==> config.mk <==
export PLATFORM = asap7
export DESIGN_NAME = wrr_arbiter
export DESIGN_NICKNAME = d
export VERILOG_FILES = /design/src/rtl/wrr_arbiter.sv
export SDC_FILE = /design/constraint.sdc
export NUM_CORES = 1
export LEC_CHECK = 0
export ABC_AREA = 1
export BUFFER_PORTS_ARGS = -buffer_cell BUFx2_ASAP7_75t_R
export CAP_MARGIN = 5
export CELL_PAD_IN_SITES_DETAIL_PLACEMENT = 1
export CELL_PAD_IN_SITES_GLOBAL_PLACEMENT = 2
export CORE_MARGIN = 1.2
export CORE_UTILIZATION = 30
export CORNER = TC
export CTS_CLUSTER_DIAMETER = 30
export CTS_CLUSTER_SIZE = 8
export DETAILED_ROUTE_END_ITERATION = 8
export PLACE_DENSITY_LB_ADDON = 0.1
export SLEW_MARGIN = 0
export SYNTH_ARGS = -nofsm -noshare
export SYNTH_HDL_FRONTEND = slang
export SYNTH_SLANG_ARGS = --single-unit
==> constraint.sdc <==
# times in ps, capacitances in fF
create_clock -name clk -period 320 [get_ports clk]
set_clock_uncertainty 5 [all_clocks]
set_input_delay 48 -clock clk [delete_from_list [all_inputs] [get_ports clk]]
set_output_delay 48 -clock clk [all_outputs]
set_load 0.5 [all_outputs]
==> src/rtl/wrr_arbiter.sv <==
// Weighted round-robin arbiter: a granted port keeps the resource for up to
// weight[g] acknowledged transfers, then the grant rotates to the next eligible port.
module wrr_arbiter #(
   parameter int unsigned PORTS        = 4,
   parameter int unsigned WEIGHT_WIDTH = 4,
   parameter string       LSB_PRIORITY = "LOW"
) (
   input  logic                          clk,
   input  logic                          rst_n,
   input  logic [PORTS-1:0]              request,
   input  logic [PORTS-1:0]              acknowledge,
   input  logic [PORTS*WEIGHT_WIDTH-1:0] weight,
   output logic [PORTS-1:0]              grant,
   output logic                          grant_valid,
   output logic [$clog2(PORTS)-1:0]      grant_encoded,
   output logic [WEIGHT_WIDTH-1:0]       credit
);

   localparam int unsigned IW         = $clog2(PORTS);
   localparam bit          HIGH_FIRST = (LSB_PRIORITY == "HIGH");

   typedef enum logic {S_IDLE, S_GRANT} state_t;

   state_t                  state;
   logic [IW-1:0]           last;
   logic [PORTS-1:0]        eligible;
   logic                    pick_valid;
   logic [IW-1:0]           pick;
   logic [WEIGHT_WIDTH-1:0] pick_weight;
   int unsigned             idx;
   logic                    ack_g_c;
   logic                    release_c;
   logic                    take_c;

   // A zero weight masks the request entirely.
   always_comb begin
      eligible = '0;
      for (int unsigned i = 0; i < PORTS; i++) begin
         eligible[i] = request[i] && (weight[i*WEIGHT_WIDTH +: WEIGHT_WIDTH] != '0);
      end
   end

   // Rotating search starting just past the last granted index; `last` itself is checked last.
   always_comb begin
      pick_valid = 1'b0;
      pick       = '0;
      idx        = 0;
      for (int unsigned k = 1; k <= PORTS; k++) begin
         idx = HIGH_FIRST ? (32'(last) + PORTS - k) % PORTS
                          : (32'(last) + k) % PORTS;
         if (!pick_valid && eligible[IW'(idx)]) begin
            pick_valid = 1'b1;
            pick       = IW'(idx);
         end
      end
   end

   assign pick_weight = weight[pick*WEIGHT_WIDTH +: WEIGHT_WIDTH];

   // Only the granted port's acknowledge is meaningful.
   assign ack_g_c   = (state == S_GRANT) && acknowledge[grant_encoded];
   assign release_c = (ack_g_c && (credit == WEIGHT_WIDTH'(1))) || !request[grant_encoded];
   assign take_c    = (state == S_IDLE) || release_c;

   always_ff @(posedge clk or negedge rst_n) begin
      if (!rst_n) begin
         state         <= S_IDLE;
         last          <= IW'(PORTS - 1);
         grant         <= '0;
         grant_valid   <= 1'b0;
         grant_encoded <= '0;
         credit        <= '0;
      end else if (take_c && pick_valid) begin
         state         <= S_GRANT;
         last          <= pick;
         grant         <= PORTS'(1) << pick;
         grant_valid   <= 1'b1;
         grant_encoded <= pick;
         credit        <= pick_weight;
      end else if (take_c) begin
         state         <= S_IDLE;
         grant         <= '0;
         grant_valid   <= 1'b0;
         grant_encoded <= '0;
         credit        <= '0;
      end else if (ack_g_c) begin
         credit        <= credit - WEIGHT_WIDTH'(1);
      end
   end

endmodule
[After elaboration in Yosys (flattened, before gate mapping)]
Cells that the tools add are included.
Cells by class
  mux-type cells: 29
  magnitude comparators: 5
  reduce and logical (&&, ||, !) cells: 22
  equal/unequal tests: 1
  bitwise gates (word level): 1
  add/subtract/negate cells: 5
  shift-type cells: 2
Operators with widths (number)
  2-to-1 mux 4 bit: 5
  nonzero test 4 bit: 4
  indexed part select 16 x 5 -> 4 bit: 1
  < comparator 2 x 3 -> 1 bit, second input constant: 5
  binary-select mux 1 bit (select 2 bit): 6
  2-to-1 mux 1 bit: 12
  2-to-1 mux 2 bit: 6
  logical AND 1 bit: 10
  adder 2 x 1 -> 2 bit, second input constant: 2
  adder 2 bit, second input constant: 2
  equality test 4 x 1 -> 1 bit, second input constant: 1
  logical NOT 1 bit: 4
  left shift 1 x 2 -> 4 bit, first input constant: 1
  subtractor 4 x 1 -> 4 bit, second input constant: 1
  nonzero test 3 bit: 1
  logical OR 1 bit: 2
  nonzero test 2 bit: 1
  inverter 1 bit: 1
Word-level totals
  logic and storage cells: 70
  register bits after elaboration: 13
  input bits: 26
  output and inout port bits: 11

[Depth between registers and ports, before layout]
Gate-level depths: netlist (run 1).
  depth in word-level cells: 16
  gate-level depth with buffers: 12
  mapped depth without buffers: 12

[Worst setup path before layout (run 1)]
Ideal clock, no wire load.
  path kind: reg-to-reg
  start point: register last[0]
  end point: register credit[0]
  data arrival time: 283.9 ps
  cell stages (with the launch flop): 11
  setup time: 22.2 ps
  period minus slack after synthesis: 311.1 ps
  path buffers: 1
  setup slack: 8.9 ps
  data required time: 292.8 ps
  cells stage by stage: DFFASRHQNx1 BUFx3 NOR2x1 OAI21x1 AND2x4 OAI21x1 NAND2x2 NAND2x2 AND2x2 OAI21x1 AOI21x1
Between the ends
  cells in the longest elaborated chain, start to end: 15
  elaborated cells between the ends (all ways): 30
  classes of those cells: 4 x add/sub; 1 x shift; 17 x mux; 8 x reduce/logical
RTL lines
  from (decl): line 25  | logic [IW-1:0] last;
  from (signal assigned): line 68  | last <= IW'(PORTS - 1);
  from (signal assigned): line 75  | last <= pick;
  adder 2 x 1 -> 2 bit: line 50  | : (32'(last) + k) % PORTS;
  binary-select mux 1 bit (select 2 bit): line 51  | if (!pick_valid && eligible[IW'(idx)]) begin
  2-to-1 mux 1 bit (implied by the code): line 51
  2-to-1 mux 1 bit: line 51
  logical NOT 1 bit: line 51
  logical AND 1 bit: line 51
  2-to-1 mux 1 bit: line 51
  logical NOT 1 bit: line 51
  logical AND 1 bit: line 51
  2-to-1 mux 1 bit: line 51
  logical NOT 1 bit: line 51
  logical AND 1 bit: line 51
  2-to-1 mux 2 bit / 2-to-1 mux 1 bit (equally long branches): line 51
  indexed part select 16 x 5 -> 4 bit / logical AND 1 bit (equally long branches): line 58, 73
  2-to-1 mux 4 bit / nonzero test 3 bit (equally long branches)
  to (signal assigned): line 79  | credit <= pick_weight;
  to (signal assigned): line 87  | credit <= credit - WEIGHT_WIDTH'(1);
  to (decl): line 16  | output logic [WEIGHT_WIDTH-1:0] credit
Parallel ways exist; a longest one is shown, timed or not. The select of a mux whose other input is x is not followed.
A chain may end at the register's enable or synchronous reset.

[Worst setup path in the final report (run 1)]
  start point: register last[0]
  end point: register credit[3]
Same word-level chain as after synthesis.

==> metrics.txt, run 1 <==
outcome complete, but fails checks; violations in the final reports setup timing; source-to-sink clock delay at the later pin of the worst-skew pair 43 ps; Worst Path Arrival 345 ps; start of the worst register-to-register path last[0]; area enclosed by the die boundary 115 µm²; number of levels the H-tree was split into 1; number of clock sinks 13; number of diodes added for antenna fixing 0; routed length on M4 43 µm; Post-synth top cells 23 x INVx1, 23 x NOR2x1, 21 x AOI21x1; largest fanout on the critical path 10; topmost layer with routed signal wires M5; final slew viol count 0; number of buffer cells added on primary ports 36; GRT Total Usage ~6.3%; Max-slew headroom approximately 81%; Syn Area/Cell around 0.12 µm²; drt via density 5.65; vias in the first global route 1845; TritonCTS clock tree done; DIE WIDTH 10.7 µm; number of cell instances on the worst register-to-register path 12; drt wl/cell 1.77 µm; static leakage 20.8 nW; worst setup path startpoint last[0]; RSZ-0062 raised after global routing yes; Yosys warning total 1; worst path setup slack after routing -3.00 ps; number of iterations in the first detailed-routing pass 2; wl on M2 approximately 230 µm; drc violations 0; cell accounting for the most synthesized area DFFASRHQNx1; post-placement worst setup slack -18.6 ps; Area Growth Syn to Fin 40.4%; portion of the post-synthesis area used by sequential elements between 20% and 30%; kind of critical path flip-flop to flip-flop; Clock Pin Slew Worst Setup and Hold Paths 26 ps; total design power between 0.7 and 0.8 mW; count of standard-cell rows 30; reg2reg setup slack -3 ps; unique cell type count in the Yosys netlist 27; I/O pin total 37; critical path launch point type flip-flop; Worst EP required 342 ps; Fillers 485; synthesized area between 20 and 25 µm²; initial standard-cell utilization of the core 31.1%; area of the core region 66.5 µm²; Clock Root Buffer BUFx2; Die H 10.7 µm; share of Yosys cell area claimed by the top area cell type 23.8%; share of layout cells above drive strength 1 between 40% and 50%; worst-case clock buffer depth 2; number of nets at the end of the flow 288; Core Util, Final 43.7%; Detailed Route WL around 570 µm; global placer's final weighted congestion 0.548; Least-Margin Pin Slew 62.0 ps; number of DRC markers in iteration 0 47; M3 layer wire length in the routed design 282 µm; detailed-placement wirelength estimate 510 µm; critical path endpoint credit[3]; post-route clock period utilization 101%; destination of the worst register-to-register timing path credit[3]; DRT antenna net count 0; total CTS buffers 3; vias around 1800; gate count of the mapped netlist 177; flip-flop and latch count after synthesis 13; cell types with the largest area share after synthesis DFFASRHQNx1 24%, AOI21x1 12%, OAI21x1 10%; final hold vios 0; maxcap violations 0; Setup violations, final 3; maximum resistive drop on vdd around 3700 µV; path category of the worst min-delay check input port to async pin; largest net degree at the start of global routing 14; Pwr Density 25700 nW/µm²; time the worst path needs with I/O delays and setup roughly 320 ps; async set or reset register ratio after synthesis 100%; CP Capture Type flip-flop; worst hold margin 13.5 ps; wire length of the first global-routing pass 904 µm; GR Overflow Total 0; fmax 3100 MHz; ys flop type DFFASRHQNx1
worst min-delay path by stage:
stage / depth (start not counted) / slack [ps] / endpoint / start
5_1_grt: 2 / 15 / credit[2] / rst_n
3_5_place_dp: 1 / 51 / credit[2] / rst_n
2_1_floorplan: 0 / 16 / last[0] / rst_n
6_report: 2 / 14 / credit[2] / rst_n
3_3_place_gp: 1 / 51 / credit[3] / rst_n
4_1_cts: 2 / 15 / credit[2] / rst_n
state kept, by name (all words and copies together) (netlist names):
signal,flops
grant_encoded,2
grant,4
state,1
credit,4
last,2
routing by layer:
metal / vias up / track usage (%)
M3: 70 / 13.7
M6: 0 / 0
M1: 741 / -
M7: - / 0
M4: 16 / 1.54
M5: 0 / 1.71
M2: 986 / 13.4
report_power, final:
group,switching (mW),internal (mW)
Combinational,0.336,0.284
Clock,0.0160,0.0127
Sequential,0.0154,0.0816
Total,0.367,0.378
through the flow:
stage / setup TNS, ps / std cells / area (µm²)
2_1_floorplan: 0 / 189 / 21.2
3_3_place_gp: -69.2 / 310 / 27.8
3_5_place_dp: -101 / 310 / 27.8
4_1_cts: -60.4 / 320 / 28.9
5_1_grt: -85.8 / 321 / 29.0
6_report: -4.90 / 321 / 29.0
worst max-delay path, stage by stage (launching register included):
cell         delay (ps)
DFFASRHQNx1          57
BUFx3                26
BUFx6f               25
NAND2x1              16
NAND2x1              23
NOR2x1               21
NOR2x1               18
NAND3x1              16
BUFx6f               26
NAND2x2              20
AND2x2               26
OAI21x1              13
AOI21x1              13
layout by cell type, fill, tap and decap left out, drive strengths merged:
| cell | instances |
|---|---|
| AND2 | 13 |
| AND3 | 5 |
| AND4 | 2 |
| AO21 | 13 |
| AO32 | 4 |
| AOI21 | 21 |
| AOI211 | 2 |
| BUF | 74 |
| DFFASRHQN | 13 |
| INV | 27 |
| NAND2 | 16 |
| NAND3 | 2 |
| NOR2 | 27 |
| OA21 | 5 |
| OAI21 | 18 |
| OAI22 | 1 |
| OR2 | 1 |
| TIEHI | 13 |
| XNOR2 | 1 |
| XOR2 | 3 |
timing repair:
item / in CTS / in global routing
gates cloned: 0 / 0
setup buffers: 5 / 1
hold buffers: 1 / 0
endpoints found under the setup margin: 10 / 12
pin swaps: 10 / 4
gates resized for setup: 7 / 1
endpoints found under the hold margin: 5 / 0
kinds of logic after synthesis:
family / count (synthesis) / share of synthesized area, %
flip-flops: 13 / 23.8
other: 1 / 0.212
AND/OR/NAND/NOR: 66 / 31.0
AO/OA/AOI/OAI: 64 / 34.7
buffers and inverters: 29 / 7.12
XOR/XNOR: 4 / 3.10
area by class of cell:
cell class | count | area (µm²) | share of cell area (%)
Clock buffer | 4 | 0.292 | 1.00
Tap cell | 60 | 1.75 | 6.03
Tie cell | 13 | 0.569 | 1.96
Multi-Input combinational cell | 134 | 14.4 | 49.6
Inverter | 27 | 1.27 | 4.37
Sequential cell | 13 | 4.93 | 17.0
Timing Repair Buffer | 70 | 5.82 | 20.0
(Power assumes the default switching activity.)
==> inputs of run 2 (changes only) <==
- ABC_AREA: 1 -> not set
- CORE_MARGIN: 1.2 -> 1
==> run 2 against run 1 <==
- the flow now finishes without violations
- hold slack improved by 2.2 ps
- sequential power grew 0.9%
- first-iteration DRC count is 32% lower
- flip-flop and latch count did not move
- utilization decreased by 2.9 points
- global-route usage fell by 0.28 points
- combinational power decreased by 57%
- critical endpoint is now credit[2]
- highest routed layer unchanged
==> metrics.txt, run 2 <==
RSZ-0062 raised after global routing no; GRT Total Usage 6.04% (-0.28 points); final hold vios 0 (unchanged); Clock Pin Slew Worst Setup and Hold Paths 25 ps (-2 ps); Worst EP required 340 ps (-2 ps); most used cells in the layout excluding fill and tap cells 41 x BUFx2, 24 x INVx1, 13 x OA21x2, 13 x DFFASRHQNx1, 13 x TIEHIx1; kind of critical path flip-flop to flip-flop; maxcap violations 0 (unchanged); Area Growth Syn to Fin 31.0%; Pwr Density 17800 nW/µm² (-31%); gate count of the mapped netlist 132 (-25%); static leakage 14.1 nW (-32%); post-placement worst setup slack 5.53 ps (+24.2 ps); GR Overflow Total 0 (unchanged); source-to-sink clock delay at the later pin of the worst-skew pair 42 ps (-2 ps); global placer's final weighted congestion 0.507 (-7.4%); final-layout setup total negative slack 0 ps (+4.90 ps); I/O pin total 37 (unchanged); maximum resistive drop on vdd 2240 µV (-40%); vias in the first global route 1431 (-22%); M3 layer wire length in the routed design 199 µm (-29%); TritonCTS clock tree done; async set or reset register ratio after synthesis 100% (unchanged); Clock Root Buffer BUFx2; number of clock sinks 13 (unchanged); share of Yosys cell area claimed by the top area cell type 29.4% (+5.6 points); drt wl/cell 1.74 µm (-1.9%); area enclosed by the die boundary 89.8 µm² (-22%); outcome complete, no violations; Sequential cell area 4.93 µm² (unchanged); Worst Path Arrival 332 ps (-13 ps); number of diodes added for antenna fixing 0 (unchanged); ys flop type DFFASRHQNx1; Post-synth top cells 24 x INVx1, 13 x DFFASRHQNx1, 13 x OA21x2; worst-case clock buffer depth 2 (unchanged); Setup violations, final 0 (-3); cell accounting for the most synthesized area DFFASRHQNx1; final slew viol count 0 (unchanged); largest fanout on the critical path 5 (-5); CP Capture Type flip-flop; number of iterations in the first detailed-routing pass 3 (+1); path category of the worst min-delay check input port to async pin; Least-Margin Pin Slew 62.6 ps (+0.610 ps); count of standard-cell rows 27 (-10%); Syn Area/Cell 0.127 µm² (+8.8%); Max-slew headroom 80.4% (-0.19 points); Yosys warning total 1 (unchanged); routed length on M4 31 µm (-28%); portion of the post-synthesis area used by sequential elements 29.4% (+5.6 points); critical path launch point type flip-flop; largest net degree at the start of global routing 14 (unchanged); largest registers in the final layout credit: 4 flops, grant: 4 flops; area of the core region 53.9 µm² (-19%); fmax 3210 MHz (+3.5%); time the worst path needs with I/O delays and setup 312 ps (-11.0 ps); Detailed Route WL 421 µm (-26%); initial standard-cell utilization of the core 31.1% (about the same); drt via density 6.05 (+7.1%); DIE WIDTH 9.48 µm (-11%); number of DRC markers in iteration 0 32 (-32%); total CTS buffers 3 (unchanged); flip-flop and latch count after synthesis 13 (unchanged); cell with the most instances after synthesis INVx1; most frequent standard cell in the layout excluding fill and tap cells BUFx2; unique cell type count in the Yosys netlist 29 (+7.4%); total placed cells including tap cells 237 (-24%); cell types with the largest area share after synthesis DFFASRHQNx1 29%, OA21x2 7.9%, INVx1 6.3%; detailed-placement wirelength estimate 370 µm (-28%); DRT antenna net count 0 (unchanged); footprint of the multi-input gates 10.3 µm² (-29%); wl on M2 168 µm (-25%); drc violations 0 (unchanged); number of levels the H-tree was split into 1 (unchanged); worst path setup slack after routing 7.99 ps (+11.0 ps); wire length of the first global-routing pass 678 µm (-25%); number of nets at the end of the flow 215 (-25%); vias 1464 (-19%); Die H 9.48 µm (-11%); setup fix buffers added after clock tree synthesis 0 (-5); number of cells in the finished layout apart from fillers 242 (-25%); post-route clock period utilization 97.5% (-3.4 points); share of layout cells above drive strength 1 43.1% (+0.56 points); Fillers 376 (-22%); synthesized area 16.8 µm² (-19%); number of buffer cells added on primary ports 36 (unchanged)
-- run 2: cell types whose count changed after synthesis, moves of 7 or more --
cell     change
OA21x2       +8
NOR2x1      -16
AND2x2       -7
AOI21x1     -18
OAI21x1     -18
-- run 2: where the power goes --
| part | internal, mW | switching (mW) | total, mW |
|---|---|---|---|
| Clock | 0.0127 | 0.0154 | 0.0281 |
| Sequential | 0.0775 | 0.0204 | 0.0979 |
| Combinational | 0.139 | 0.126 | 0.264 |
-- run 2: path summary, 6_finish.rpt --
path / end / cells past startpoint / slack, ps / startpoint
max: credit[2] / 7 / 8 / grant_encoded[1]
min: grant[3] / 2 / 16 / rst_n
max reg2reg: credit[2] / 7 / 8 / grant_encoded[1]
min reg2reg: grant[3] / 2 / 63 / grant[3]
max in group asynchronous: last[0] / 2 / 254 / rst_n
min in group clk: credit[1] / 3 / 46 / weight[9]
-- run 2: cells by family after synthesis --
group	share of synthesized area (%)
AO/OA/AOI/OAI	31.7
XOR/XNOR	1.91
buffers and inverters	9.13
flip-flops	29.4
other	0.261
AND/OR/NAND/NOR	27.7
-- run 2: stage by stage --
step | instance area, µm² | power, mW | util (%) | hold WS [ps]
2_1_floorplan | 17.3 | 0.308 | - | 16.3
3_3_place_gp | 21.6 | 0.362 | 40.0 | 50.1
3_5_place_dp | 21.6 | 0.364 | 40.0 | 51.1
4_1_cts | 21.9 | 0.392 | 40.6 | 0.653
5_1_grt | 22.0 | 0.407 | 40.7 | 15.0
6_report | 22.0 | 0.390 | 40.7 | 15.7
-- run 2: area by class of cell --
type	count	share of cell area (%)
well taps	54	7.17
flip-flops and latches	13	22.4
tie cells	13	2.59
multi-input cells	91	46.7
repair buffers	43	14.9
clock buffers	4	1.33
inverters	24	4.78
-- run 2: critical path, stage by stage, from the launching register on --
cell	delay, ps
DFFASRHQNx1	77
BUFx3	31
NAND2x1	9
OA211x2	38
OR3x1	40
OA211x2	36
XNOR2x2	30
AO211x2	26
-- run 2: timing repair --
item,CTS,global route
hold buffers,0,1
endpoints found under the hold margin,0,2
gates resized for setup,0,0
-- run 2: metal layers --
metal / share of wire [%] / GRT usage [%] / vias to the layer above
M1: - / - / 571
M2: 40 / 12.8 / 809
M3: 47 / 12.0 / 68
M4: 7.4 / 1.94 / 16
M5: 5.0 / 2.61 / 0
M6: 0 / 0 / 0
M7: 0 / 0 / -
